[src/rtl/musb_dmem_controller_pkg.sv]
// Shared FSM encoding, byte-lane constants and store/lane helpers for the data-memory controller.
package musb_dmem_controller_pkg;

  typedef enum logic [1:0] {
    ST_IDLE = 2'd0,
    ST_BUSY = 2'd1,
    ST_DONE = 2'd2
  } dmem_state_e;

  localparam int unsigned DATA_W = 32;
  localparam int unsigned WADDR_W = 30;

  // Big-endian lane masks: byte offset 0 is the most significant lane.
  localparam logic [3:0] SEL_NONE    = 4'b0000;
  localparam logic [3:0] SEL_WORD    = 4'b1111;
  localparam logic [3:0] SEL_HALF_HI = 4'b1100;
  localparam logic [3:0] SEL_HALF_LO = 4'b0011;
  localparam logic [3:0] SEL_BYTE0   = 4'b1000;

  // Lane enables for an access of the given size at the given byte offset.
  function automatic logic [3:0] lane_sel(input logic is_byte, input logic is_half,
                                          input logic [1:0] offset);
    logic [3:0] sel;
    sel = SEL_WORD;
    if (is_byte) begin
      sel = SEL_BYTE0 >> offset;
    end else if (is_half) begin
      sel = offset[1] ? SEL_HALF_LO : SEL_HALF_HI;
    end
    return sel;
  endfunction

  // Replicate right-aligned store data across every lane so the selected lanes carry it.
  function automatic logic [DATA_W-1:0] store_replicate(input logic is_byte, input logic is_half,
                                                        input logic [DATA_W-1:0] data);
    logic [DATA_W-1:0] rep;
    rep = data;
    if (is_byte) begin
      rep = {4{data[7:0]}};
    end else if (is_half) begin
      rep = {2{data[15:0]}};
    end
    return rep;
  endfunction

endpackage

[src/rtl/musb_load_formatter.sv]
// Extracts the addressed byte/halfword from a big-endian bus word and zero- or sign-extends it.
module musb_load_formatter
  import musb_dmem_controller_pkg::*;
(
  input  logic [31:0] rd_data,
  input  logic [1:0]  offset,
  input  logic        is_byte,
  input  logic        is_half,
  input  logic        sign_extend,
  output logic [31:0] data_c
);

  logic [7:0]  byte_c;
  logic [15:0] half_c;

  // Lane extraction then extension; word loads pass straight through.
  always_comb begin
    byte_c = rd_data[31:24];
    case (offset)
      2'd0:    byte_c = rd_data[31:24];
      2'd1:    byte_c = rd_data[23:16];
      2'd2:    byte_c = rd_data[15:8];
      default: byte_c = rd_data[7:0];
    endcase
    half_c = offset[1] ? rd_data[15:0] : rd_data[31:16];
    data_c = rd_data;
    if (is_byte) begin
      data_c = {{24{sign_extend & byte_c[7]}}, byte_c};
    end else if (is_half) begin
      data_c = {{16{sign_extend & half_c[15]}}, half_c};
    end
  end

endmodule

[src/rtl/musb_dmem_controller.sv]
// Load/store unit bridge between the MEM stage and a ready-handshake data memory.
module musb_dmem_controller
  import musb_dmem_controller_pkg::*;
#(
  parameter int unsigned TIMEOUT_CYCLES = 255
) (
  input  logic        clk,
  input  logic        rst,
  input  logic [31:0] mem_address,
  input  logic [31:0] mem_wr_data,
  input  logic        mem_read,
  input  logic        mem_write,
  input  logic        mem_byte,
  input  logic        mem_halfword,
  input  logic        mem_sign_extend,
  input  logic        mem_hold,
  input  logic        mem_kill,
  output logic [29:0] dmem_address,
  output logic [31:0] dmem_wr_data,
  output logic [3:0]  dmem_sel,
  output logic        dmem_we,
  output logic        dmem_enable,
  input  logic        dmem_ready,
  input  logic [31:0] dmem_rd_data,
  output logic [31:0] mem_rd_data,
  output logic        dmem_request_stall,
  output logic        exc_address_error_load,
  output logic        exc_address_error_store,
  output logic        exc_bus_error
);

  localparam int unsigned CNT_W = (TIMEOUT_CYCLES > 1) ? $clog2(TIMEOUT_CYCLES) : 1;

  dmem_state_e        state_q, state_d;
  logic [CNT_W-1:0]   timeout_cnt_q;
  logic               killed_q;
  logic [1:0]         offset_q;
  logic               byte_q, half_q, sext_q, read_q;
  logic [DATA_W-1:0]  rd_data_q;
  logic [DATA_W-1:0]  load_data_c;

  logic is_word_c, misaligned_c, access_c, request_c, timeout_hit_c;
  logic accept_c, finish_c, expire_c, kill_now_c;

  musb_load_formatter u_load_formatter (
    .rd_data     (dmem_rd_data),
    .offset      (offset_q),
    .is_byte     (byte_q),
    .is_half     (half_q),
    .sign_extend (sext_q),
    .data_c      (load_data_c)
  );

  // Request qualification; the faulting access is not reissued while its bus error is reported.
  always_comb begin
    is_word_c     = ~mem_byte & ~mem_halfword;
    misaligned_c  = (~mem_byte & mem_halfword & mem_address[0]) |
                    (is_word_c & (mem_address[1:0] != 2'b00));
    access_c      = (mem_read | mem_write) & ~mem_kill;
    request_c     = access_c & ~misaligned_c & ~exc_bus_error;
    timeout_hit_c = (timeout_cnt_q == CNT_W'(TIMEOUT_CYCLES - 1));
    kill_now_c    = killed_q | mem_kill;
  end

  // State register.
  always_ff @(posedge clk) begin
    if (rst) begin
      state_q <= ST_IDLE;
    end else begin
      state_q <= state_d;
    end
  end

  // Next state, stall and address-error outputs.
  always_comb begin
    state_d                 = state_q;
    accept_c                = 1'b0;
    finish_c                = 1'b0;
    expire_c                = 1'b0;
    dmem_request_stall      = 1'b0;
    exc_address_error_load  = 1'b0;
    exc_address_error_store = 1'b0;
    case (state_q)
      ST_IDLE: begin
        dmem_request_stall      = request_c;
        exc_address_error_load  = access_c & misaligned_c & mem_read;
        exc_address_error_store = access_c & misaligned_c & mem_write;
        if (request_c) begin
          accept_c = 1'b1;
          state_d  = ST_BUSY;
        end
      end
      ST_BUSY: begin
        dmem_request_stall = ~dmem_ready;
        if (dmem_ready) begin
          finish_c = 1'b1;
          state_d  = (mem_hold & ~kill_now_c) ? ST_DONE : ST_IDLE;
        end else if (timeout_hit_c) begin
          expire_c = 1'b1;
          state_d  = ST_IDLE;
        end
      end
      ST_DONE: begin
        if (!mem_hold) begin
          state_d = ST_IDLE;
        end
      end
      default: state_d = ST_IDLE;
    endcase
    if (rst) begin
      dmem_request_stall      = 1'b0;
      exc_address_error_load  = 1'b0;
      exc_address_error_store = 1'b0;
    end
  end

  // Bus-side registers, timeout counter and captured load data.
  always_ff @(posedge clk) begin
    if (rst) begin
      dmem_address  <= '0;
      dmem_wr_data  <= '0;
      dmem_sel      <= SEL_NONE;
      dmem_we       <= 1'b0;
      dmem_enable   <= 1'b0;
      exc_bus_error <= 1'b0;
      timeout_cnt_q <= '0;
      killed_q      <= 1'b0;
      offset_q      <= 2'b00;
      byte_q        <= 1'b0;
      half_q        <= 1'b0;
      sext_q        <= 1'b0;
      read_q        <= 1'b0;
      rd_data_q     <= '0;
    end else begin
      exc_bus_error <= 1'b0;
      if (accept_c) begin
        dmem_address  <= mem_address[31:2];
        dmem_wr_data  <= store_replicate(mem_byte, mem_halfword, mem_wr_data);
        dmem_sel      <= lane_sel(mem_byte, mem_halfword, mem_address[1:0]);
        dmem_we       <= mem_write;
        dmem_enable   <= 1'b1;
        timeout_cnt_q <= '0;
        killed_q      <= 1'b0;
        offset_q      <= mem_address[1:0];
        byte_q        <= mem_byte;
        half_q        <= mem_halfword;
        sext_q        <= mem_sign_extend;
        read_q        <= mem_read;
      end
      if (state_q == ST_BUSY) begin
        timeout_cnt_q <= timeout_cnt_q + CNT_W'(1);
        if (mem_kill) begin
          killed_q <= 1'b1;
        end
      end
      if (finish_c) begin
        dmem_enable <= 1'b0;
        dmem_we     <= 1'b0;
        if (read_q && !kill_now_c) begin
          rd_data_q <= load_data_c;
        end
      end
      if (expire_c) begin
        dmem_enable   <= 1'b0;
        dmem_we       <= 1'b0;
        exc_bus_error <= ~kill_now_c;
      end
    end
  end

  // Load data is live in the ready cycle so the pipeline can advance; held from the register after.
  always_comb begin
    mem_rd_data = rd_data_q;
    if (rst) begin
      mem_rd_data = '0;
    end else if (finish_c && !kill_now_c) begin
      mem_rd_data = load_data_c;
    end
  end

endmodule

[config.mk]
export PLATFORM = asap7
export DESIGN_NAME = musb_dmem_controller
export DESIGN_NICKNAME = d
export VERILOG_FILES = /design/src/rtl/musb_dmem_controller_pkg.sv /design/src/rtl/musb_load_formatter.sv /design/src/rtl/musb_dmem_controller.sv
export SDC_FILE = /design/constraint.sdc
export NUM_CORES = 1
export LEC_CHECK = 0
export BUFFER_PORTS_ARGS = -buffer_cell BUFx2_ASAP7_75t_R
export CAP_MARGIN = 20
export CORE_MARGIN = 2
export CORE_UTILIZATION = 50
export CORNER = TC
export DETAILED_ROUTE_END_ITERATION = 10
export MAX_ROUTING_LAYER = M5
export PLACE_DENSITY = 0.78
export SETUP_SLACK_MARGIN = 5.0
export SKIP_CTS_REPAIR_TIMING = 1
export SYNTH_ARGS = -nofsm -noshare
export SYNTH_HDL_FRONTEND = slang
export SYNTH_SLANG_ARGS = --single-unit
[constraint.sdc]
# times in ps, capacitances in fF
create_clock -name clk -period 320 [get_ports clk]
set_input_delay 48 -clock clk [delete_from_list [all_inputs] [get_ports clk]]
set_output_delay 48 -clock clk [all_outputs]
set_load 5 [all_outputs]
# Yosys cells after proc, flatten, opt, wreduce, memory -nomap -nowiden
# Cells that the tools add are included.
# word_totals
reg_bits	118
inputBits	106
output_inout_bits	104
elab_cells	95
# op_classes
add_sub_neg	1
n_eq_ne	8
shifts	1
n_mux	35
bitwise	24
reduce_logical	11
# op_table
op	count
2-to-1 mux 32 bit	6
case mux 8 bit (3 select lines)	1
2-to-1 mux 16 bit	1
2-to-1 mux 8 bit	2
2-to-1 mux 1 bit	15
bitwise AND 1 bit	13
2-to-1 mux 4 bit	3
2-to-1 mux 2 bit	5
adder 8 x 1 -> 8 bit, second input constant	1
equality test 8 bit, second input constant	1
inverter 1 bit	8
case mux 2 bit (3 select lines)	1
equality test 2 x 1 -> 1 bit, second input constant	2
equality test 2 bit, second input constant	2
zero test 2 bit	2
inequality test 2 bit, second input constant	2
nonzero test 2 bit	2
right shift 4 x 2 -> 4 bit, first input constant	1
inequality test 3 bit, second input constant	1
OR 1 bit	3
AND reduction 3 bit	1
OR reduction 3 bit	1
logical AND 1 bit	2
case mux 1 bit (2 select lines)	1
other kinds (3)	3

# Longest topological paths before layout
# Gate-level depths: netlist of run 1.
# depth
ltp_word	12
depth_mapped	7
mapped_depth_nobuf	5

# Cells and area by module
# From an unflattened synthesis of run 1, not the netlist that was laid out.
# unflattened
cells_unflattened	786
hier_area_um2	97.890
# by_module_without_submodules
module	instances	cells_per_inst	area_each_um2
musb_dmem_controller	1	639	82.902
musb_load_formatter	1	147	14.988

# Least setup slack after synthesis of run 1
# No wires, ideal clock.
# synth_path
path_kind	register to output
startpoint	register offset_q[1]
endpoint	output port mem_rd_data[20]
arrival_time_ps	270.7
t_required_ps	272.0
path_slack_ps	1.3
stages_incl_launch_ff	7
n_path_buf	1
cell_sequence	DFFHQNx1 > INVx1 > AO21x1 > AO21x1 > BUFx2 > AO21x1 > AO32x1
# synth_between
elab_chain_cells	6
word_cells_on_any_way	11
cone_classes	eq/ne: 2; mux: 6; bitwise: 2; reduce/logical: 1
# synth_rtl
element	line_no	rtl
start, declared	musb_dmem_controller.sv:37	logic [1:0] offset_q;
start signal, assigned	musb_dmem_controller.sv:144	offset_q <= mem_address[1:0];
equality test 2 bit, or another cell as far along	musb_load_formatter.sv:19	case (offset)
case mux 8 bit (3 select lines) / bitwise AND 1 bit (equally long branches)	musb_load_formatter.sv:19, musb_load_formatter.sv:30	
bitwise AND 1 bit / 2-to-1 mux 32 bit (equally long branches)	musb_load_formatter.sv:28, musb_load_formatter.sv:29	
2-to-1 mux 32 bit (*)	musb_load_formatter.sv:27	if (is_byte) begin
2-to-1 mux 32 bit (*)	musb_dmem_controller.sv:176	end else if (finish_c && !kill_now_c) begin
2-to-1 mux 32 bit (*)	musb_dmem_controller.sv:174	if (rst) begin
end, declared	musb_dmem_controller.sv:25	output logic [31:0] mem_rd_data,
# Mark *: on every way between the ends. The rest lies on a longest branch, timed or not.

# Worst setup path after layout of run 1
# layout_path
startpoint	register offset_q[1]
endpoint	output port mem_rd_data[10]
# layout_between
elab_chain_cells	6
word_cells_on_any_way	10
cone_classes	eq/ne: 2; mux: 6; bitwise: 1; reduce/logical: 1
# layout_rtl
element	line_no	rtl
equality test 2 bit, or another cell as far along	musb_load_formatter.sv:19	
case mux 8 bit (3 select lines)	musb_load_formatter.sv:19	
bitwise AND 1 bit	musb_load_formatter.sv:28	data_c = {{24{sign_extend & byte_c[7]}}, byte_c};
2-to-1 mux 32 bit (*)	musb_load_formatter.sv:27	
2-to-1 mux 32 bit (*)	musb_dmem_controller.sv:176	
2-to-1 mux 32 bit (*)	musb_dmem_controller.sv:174	
# Marked as above.

==> results of run 1 <==
## through the flow
| step | setup slack [ps] | instance area [um2] | util (%) |
|---|---|---|---|
| floorplan | 5.24 | 91.5 | - |
| global placement | 14.7 | 108 | 60.6 |
| detailed placement | 13.8 | 108 | 60.6 |
| CTS | -75.9 | 113 | 63.6 |
| global route | -82.1 | 117 | 65.8 |
| finish | -69.3 | 117 | 65.8 |
## where the power goes
group          leakage [nW]  switching, mW  internal, mW
Sequential             26.3         0.0121         0.473
Combinational          77.9          0.154         0.131
Clock                  7.77          0.194         0.313
## critical path, stage by stage (launching register included)
cell and delay, ps:
DFFHQNx1 65, AND2x2 29, AO21x1 26, AO221x2 46
AND3x4 35, AO22x1 29, BUFx3 25
## cells by family (layout without fill, tap and decap cells)
kind of cell	count (synthesis)	after routing	synth area share [%]
compound gates	265	265	33.8
flops	118	118	37.6
simple gates	192	192	18.7
buf+inv	155	395	9.77
xor+xnor	1	1	0.175
## worst max-delay path by stage
stage	from	endpoint	slack (ps)	depth (start not counted)
after CTS	offset_q[1]$_SDFFE_PP0P_	mem_rd_data[6]	-76	6
after global placement	offset_q[1]$_SDFFE_PP0P_	mem_rd_data[4]	15	6
final	offset_q[1]$_SDFFE_PP0P_	mem_rd_data[10]	-69	6
after detailed placement	offset_q[1]$_SDFFE_PP0P_	mem_rd_data[6]	14	6
after global routing	offset_q[1]$_SDFFE_PP0P_	mem_rd_data[20]	-82	7
after floorplan	offset_q[1]$_SDFFE_PP0P_	mem_rd_data[20]	5	6
## cell usage after synthesis (all sizes together) (14+ instances only)
| library cell | number |
|---|---|
| DFFHQN | 118 |
| NAND2 | 36 |
| NOR2 | 42 |
| AO22 | 32 |
| OA21 | 16 |
| AO32 | 30 |
| AND2 | 31 |
| OR3 | 18 |
| AOI211 | 17 |
| INV | 94 |
| OA211 | 74 |
| BUF | 61 |
| OR2 | 42 |
| AND3 | 14 |
| AO21 | 72 |
## state kept, by name, indices dropped and copies added, names as in the netlist
signal         count
exc_bus_error      1
offset_q           2
half_q             1
rd_data_q         32
read_q             1
dmem_wr_data      32
dmem_we            1
killed_q           1
dmem_sel           4
dmem_address      30
sext_q             1
dmem_enable        1
timeout_cnt_q      8
byte_q             1
state_q            2
## layout by cell type, fill, tap and decap left out, drive strengths merged, types with 6 or more instances in the layout
cell type,synthesis,routed
OA222,8,8
NAND2,36,36
OA211,74,74
AO32,30,30
INV,94,101
DFFHQN,118,118
AO22,32,32
OR3,18,18
AO21,72,72
AND3,14,14
OR2,42,42
AOI21,6,6
NOR2,42,42
BUF,61,294
AOI211,17,17
OA21,16,16
AND2,31,31
## layer usage
metal	track usage [%]	up-vias	part of all wire, %
M6	-	0	0
M4	6.06	122	15
M1	-	3041	-
M3	16.5	552	43
M5	3.84	0	5.9
M7	-	-	0
M2	20.2	4038	35
## layout make-up
| cell class | instances | area [um2] |
|---|---|---|
| inverters | 94 | 4.23 |
| repair buffers | 269 | 21.8 |
| flip-flops and latches | 118 | 34.4 |
| clock buffers | 25 | 4.75 |
| fillers | 953 | 60.8 |
| well taps | 98 | 2.86 |
| clock inverters | 7 | 0.656 |
| multi-input cells | 458 | 48.4 |
==> impl_metrics.toml, run 1 <==
[yosys]
ys_types = 33
synth_cells = 731
async_flop_share_pct = 0
syn_area_per_cell_um2 = 0.125
synth_area_leaders = "DFFHQNx1 38%, OA211x2 9.4%, AO21x1 6.8%"
synth_flop_cell = "DFFHQNx1"
yosysSeqAreaShare_pct = 37.6
syn_nets = 837
ys_ff_latch = 118
yosysTopAreaCellShare_pct = 37.6
yosysWarnings = 1
synth_area_um2 = 91.5
synth_top_cell_by_area = "DFFHQNx1"

[timing]
finalSetupTns_ps = -2084
hold_violations = 0
final-setup-viol-count = 35
max_freq_mhz = 2570
period_needed_ps = 389
slew_violations = 0
fin_skew_ps = 5.71
rsz0062_at_grt = "yes"
period_share_pct = 122
worst_slew_pin_slew_ps = 104
slew_headroom_pct = 67.4
worst_hold_slack_ps = 4.74
setup_ws_ps = -69.3

[worst_setup_path]
ff2ff_setup_slack_ps = 17
crit_path_max_fanout = 8
crit_arrival_ps = 341
r2r_start = "state_q[0]$_SDFFE_PP0P_"
worst-setup-path-type = "reg2out"
required_ps = 272
r2r_cells = 7
start_kind = "register"
timing.rr.end = "timeout_cnt_q[6]$_SDFFE_PP0P_"
cp-end-kind = "output port"

[run]
cap_violations = 0

[global_routing]
grt_max_degree = 55
grt_pass1_wl_um = 3660
grt_use_total_pct = 12.2
overflow = 0
grt_pass1_vias = 6947

[floorplan]
rows = 49
initial_core_util_pct = 51.4
die_height_um = 17.5
fp.dieW_um = 17.5
dieArea_um2 = 307
core_area_um2 = 178
ios = 210

[placement]
port_buffers = 209
gp_congestion = 0.677
dp.cells = 1008
hpwl_um = 1830

[clocking]
cts_sinks = 118
clk_pin_slew_ps = 14
numCtsBuffers = 17
cts.path.max_buffers = 2
root_buffer = "BUFx4"
tritoncts = "done"
insertion_delay_ps = 84
cts_htree_levels = 4

[route]
dr.pass1.iters = 4
vias_per_cell = 7.25
dr_wl_m4_um = 379
drt-initial-drc-count = 212
avgRoutedWirePerCell_um = 2.33
totalWireLength_um = 2500
drcViolationCount = 0
antenna_left = 0
via_count = 7753
wl_m3_um = 1080
wl_m2_um = 885

[hold_path]
whs_endpoint = "exc_bus_error$_SDFF_PP0_"
hold_start = "mem_kill"
whs_path_depth = 3
hold_path.class = "in2reg"

[power]
power_density_mw_per_mm2 = 10900
finalPower_mw = 1.28
max-vdd-ir-drop_v = 0.00496
p_leak_nw = 112

[finish]
drive_above_1_share_pct = 50.2
nNetsFinal = 1064
syn_to_final_growth_pct = 28.0
final_cell_count_no_fill = 1069
n_antenna_cell = 0

[status]
status = "finished with violations"
violations = "negative setup slack"
Note: power is estimated with default switching activity, not from simulation.
==> inputs of run 2 (changes only) <==
==> constraint.sdc (replaced) <==
# times in ps, capacitances in fF
create_clock -name clk -period 320 [get_ports clk]
set_input_delay 48 -clock clk [delete_from_list [all_inputs] [get_ports clk]]
set_output_delay 48 -clock clk [all_outputs]
set_load 2 [all_outputs]
==> impl_metrics.toml, run 2 (synthesized netlist as in run 1, its figures left out) <==
[timing]
period_needed_ps = 390
finalSetupTns_ps = -1996
period_share_pct = 122
slew_headroom_pct = 69.1
rsz0062_at_grt = "yes"
worst_slew_pin_slew_ps = 98.7
setup_ws_ps = -69.6
final-setup-viol-count = 35
fin_skew_ps = 6.16
hold_violations = 0
max_freq_mhz = 2570
slew_violations = 0

[clocking]
numCtsBuffers = 17
tritoncts = "done"
cts_htree_levels = 4
insertion_delay_ps = 84
clk_pin_slew_ps = 15
root_buffer = "BUFx4"
cts.path.max_buffers = 2
cts_sinks = 118

[route]
antenna_left = 0
dr.pass1.iters = 4
avgRoutedWirePerCell_um = 2.40
wl_m2_um = 922
dr_wl_m4_um = 378
via_count = 7838
drt-initial-drc-count = 203
drcViolationCount = 0
vias_per_cell = 7.37
totalWireLength_um = 2550
wl_m3_um = 1090

[power]
p_leak_nw = 112
internal-power_mw = 0.894
combPwrFrac_pct = 20.6
seq_power_share_pct = 39.1
max-vdd-ir-drop_v = 0.00377
switching_share_pct = 27.9
finalPower_mw = 1.24
power_density_mw_per_mm2 = 10600
netSwitchingPower_mw = 0.346
clock_power_share_pct = 40.2

[worst_setup_path]
crit_buf_inv = 2
crit_slowest_cell = "DFFHQNx1"
required_ps = 272
crit_path_cell_trace = "AND2x2 -> AO21x2 -> AO21x2 -> BUFx6f -> AO21x1 -> AO32x1 -> BUFx3"
path_common_cell = "AO21x2"
cpLargestDelayFamily = "compound AO/OA/AOI/OAI gates"
worst-setup-path-type = "reg2out"
crit_path_max_fanout = 8
crit_arrival_ps = 342
cp-end-kind = "output port"
start_kind = "register"
cp_slowest_stage_delay_ps = 66

[finish]
layout_commonest_cell = "BUFx2"
n_antenna_cell = 0
top_regs = "dmem_wr_data: 32 flops, rd_data_q: 32 flops, dmem_address: 30 flops"
nNetsFinal = 1058
drive_above_1_share_pct = 50.3
final_cell_mix = "187 x BUFx2, 118 x DFFHQNx1, 89 x INVx1"
syn_to_final_growth_pct = 27.9
final_util_pct = 65.8

[global_routing]
grt_pass1_vias = 6899
grt_max_degree = 63
grt_pass1_wl_um = 3700
grt-busiest-layer = "M2"
grt_use_total_pct = 12.4
grt_use_m3_pct = 16.3
m4_usage_pct = 5.66
m2_usage_pct = 21.4
overflow = 0

[floorplan]
dieArea_um2 = 307
ios = 210
die_height_um = 17.5
core_area_um2 = 178
initial_core_util_pct = 51.4
fp.dieW_um = 17.5
rows = 49

[placement]
gp_congestion = 0.674
dp_slack_ps = 12.8
hpwl_um = 1880
port_buffers = 209

[run]
cap_violations = 0

[status]
violations = "negative setup slack"
status = "finished with violations"

[hold_path]
hold_path.class = "in2reg"
-- run 2: cell count changes in the layout (fill, tap and decap cells not counted), moves of 2 or more --
cell and change:
BUFx3 -12, BUFx6f +9, AO22x1 -5, AO22x2 +5, BUFx2 -2, BUFx4f -2, INVx5 +2
-- run 2: layout make-up --
class | instances | area (um2)
Clock buffer | 21 | 4.24
Clock inverter | 11 | 1.25
Fill cell | 956 | 60.9
Inverter | 94 | 4.18
Multi-Input combinational cell | 458 | 48.5
Sequential cell | 118 | 34.4
Tap cell | 98 | 2.86
Timing Repair Buffer | 263 | 21.6
-- run 2: per-layer routing --
metal / vias up / part of all wire [%]
M3: 636 / 43
M6: 0 / 0
M7: - / 0
M4: 121 / 15
M2: 4052 / 36
M5: 0 / 6.0
M1: 3029 / -
-- run 2: per-stage QoR --
| stage | area (um2) | std cells | hold WS, ps |
|---|---|---|---|
| finish | 117 | 1063 | 2.65 |
| global route | 117 | 1063 | 0.236 |
| CTS | 114 | 1040 | -20.7 |
| detailed placement | 108 | 1008 | 57.7 |
| global placement | 108 | 1008 | 58.3 |
| floorplan | 91.5 | 731 | 49.9 |
-- run 2: worst reg2reg max path, stage delays in order (launching register included) --
cell      delay [ps]
DFFHQNx1          67
AND2x2            28
AO21x2            20
AO221x1           42
BUFx3             25
BUFx3             30
AND3x2            45
AO22x1            29
-- run 2: path summary, 6_finish.rpt --
kind / end / slack [ps] / cells after the start / startpoint
setup / recovery: mem_rd_data[18] / -70 / 7 / offset_q[1]$_SDFFE_PP0P_
hold / removal: exc_bus_error$_SDFF_PP0_ / 3 / 3 / mem_kill
setup reg to reg: rd_data_q[13]$_SDFFE_PP0P_ / 17 / 7 / offset_q[1]$_SDFFE_PP0P_
hold reg to reg: dmem_wr_data[31]$_SDFFE_PP0P_ / 59 / 1 / dmem_wr_data[31]$_SDFFE_PP0P_
-- run 2: power groups by stage --
| stage | registers, mW | clock network [mW] | logic [mW] |
|---|---|---|---|
| finish | 0.486 | 0.499 | 0.256 |
| global route | 0.486 | 0.518 | 0.268 |
| CTS | 0.486 | 0.503 | 0.244 |
| detailed placement | 0.498 | 0 | 0.244 |
| global placement | 0.498 | 0 | 0.243 |
| floorplan | 0.497 | 0 | 0.172 |
==> inputs of run 3 (changes only) <==
==> constraint.sdc (replaced) <==
# times in ps, capacitances in fF
create_clock -name clk -period 320 [get_ports clk]
set_input_delay 48 -clock clk [delete_from_list [all_inputs] [get_ports clk]]
set_output_delay 48 -clock clk [all_outputs]
set_load 0.5 [all_outputs]
==> impl_metrics.toml, run 3 (synthesized netlist as in run 1, its figures left out) <==
[route]
wl_m3_um = 1060
vias_per_cell = 7.31
dr.pass1.iters = 4
totalWireLength_um = 2500
wl_m2_um = 888
antenna_left = 0
drcViolationCount = 0
drt-initial-drc-count = 243
avgRoutedWirePerCell_um = 2.35
via_count = 7767
dr_wl_m4_um = 390

[worst_setup_path]
crit_path_cell_trace = "AND2x2 -> AO21x2 -> AO21x2 -> BUFx6f -> AO21x1 -> AO32x1 -> BUFx3"
crit_path_max_fanout = 8
crit_slowest_cell = "DFFHQNx1"
r2r_cells = 7
required_ps = 272
cp.depth = 7
start_kind = "register"
r2r_start = "offset_q[1]$_SDFFE_PP0P_"
timing.rr.end = "rd_data_q[15]$_SDFFE_PP0P_"
cp-end-kind = "output port"
cp_slowest_stage_delay_ps = 63
crit_buf_inv = 2
path_common_cell = "AO21x2"
worst-setup-path-type = "reg2out"
ff2ff_setup_slack_ps = 13
cpLargestDelayFamily = "compound AO/OA/AOI/OAI gates"
crit_arrival_ps = 336

[timing]
worst_slew_pin_slew_ps = 112
period_share_pct = 120
period_needed_ps = 384
setup_ws_ps = -63.7
hold_violations = 0
final-setup-viol-count = 33
fin_skew_ps = 4.87
slew_violations = 0
max_freq_mhz = 2610
slew_headroom_pct = 64.9
rsz0062_at_grt = "yes"

[global_routing]
overflow = 0
grt_max_degree = 43
grt_use_total_pct = 12.2
grt_pass1_vias = 6876
grt_pass1_wl_um = 3650

[status]
violations = "negative setup slack"
status = "finished with violations"

[finish]
final_cell_mix = "207 x BUFx2, 118 x DFFHQNx1, 89 x INVx1"
seqCellArea_um2 = 34.4
final_util_pct = 65.5
n_antenna_cell = 0
n_fill_cell = 937
nNetsFinal = 1058
top_regs = "dmem_wr_data: 32 flops, rd_data_q: 32 flops, dmem_address: 30 flops"
multi_input_area_um2 = 48.3
drive_above_1_share_pct = 49.8
syn_to_final_growth_pct = 27.4
layout_commonest_cell = "BUFx2"

[floorplan]
core_area_um2 = 178
fp.dieW_um = 17.5
die_height_um = 17.5
ios = 210
initial_core_util_pct = 51.4
rows = 49
dieArea_um2 = 307

[power]
power_density_mw_per_mm2 = 11000
finalPower_mw = 1.29
max-vdd-ir-drop_v = 0.00358
p_leak_nw = 110

[run]
cap_violations = 0

[hold_path]
hold_start = "mem_kill"
whs_path_depth = 3
whs_endpoint = "exc_bus_error$_SDFF_PP0_"
hold_path.class = "in2reg"

[placement]
gp_congestion = 0.658
hpwl_um = 1840
port_buffers = 209

[clocking]
cts.path.max_buffers = 2
root_buffer = "BUFx4"
numCtsBuffers = 17
insertion_delay_ps = 83
clk_pin_slew_ps = 14
cts_sinks = 118
tritoncts = "done"
cts_htree_levels = 4
## run 3: cell count changes in the layout (fill, tap and decap cells not counted), sizes merged
cell     delta
BUF         +5
INV         -4
CKINVDC     -1
## run 3: routing by layer
metal	vias to the layer above	GRT usage, %	share of wire (%)
M1	3029	-	-
M7	-	-	0
M3	577	16.1	42
M4	124	6.26	16
M2	4037	20.0	35
M6	0	-	0
M5	0	4.11	6.4
## run 3: final cells by class
class / instances / area share (%)
Clock buffer: 26 / 4.69
Sequential cell: 118 / 29.5
Timing Repair Buffer: 263 / 17.8
Clock inverter: 6 / 0.463
Tap cell: 98 / 2.45
Multi-Input combinational cell: 458 / 41.5
Inverter: 94 / 3.59
## run 3: worst max path at each step
stage / slack, ps / endpoint / startpoint
global placement: 19 / mem_rd_data[7] / offset_q[1]$_SDFFE_PP0P_
floorplan: 19 / mem_rd_data[20] / offset_q[1]$_SDFFE_PP0P_
global route: -75 / mem_rd_data[19] / offset_q[1]$_SDFFE_PP0P_
CTS: -74 / mem_rd_data[1] / offset_q[1]$_SDFFE_PP0P_
detailed placement: 16 / mem_rd_data[1] / offset_q[1]$_SDFFE_PP0P_
finish: -64 / mem_rd_data[31] / offset_q[1]$_SDFFE_PP0P_
## run 3: where the power goes
group	total, mW	internal (mW)	leakage (nW)	switching [mW]
combinational	0.239	0.127	74.8	0.112
clock	0.560	0.364	8.84	0.196
sequential	0.486	0.473	26.3	0.0129
total	1.29	0.964	110	0.321
## run 3: stage by stage
stage | area [um2] | setup TNS [ps] | instances | setup slack, ps | hold slack [ps]
after floorplan | 91.5 | 0 | 731 | 18.9 | 49.9
after global placement | 108 | 0 | 1008 | 19.2 | 58.2
after detailed placement | 108 | 0 | 1008 | 16.5 | 57.8
after CTS | 114 | -2220 | 1040 | -73.5 | -21.0
after global routing | 116 | -2275 | 1063 | -74.8 | 1.05
final | 116 | -1848 | 1063 | -63.7 | 6.18
## run 3: worst reg2reg max path, stage by stage (launching register included)
cell and delay, ps:
DFFHQNx1 63, INVx2 20, AO21x2 27, AO221x2 43, BUFx3 23, BUFx2 38
AND3x2 50, AO22x1 28
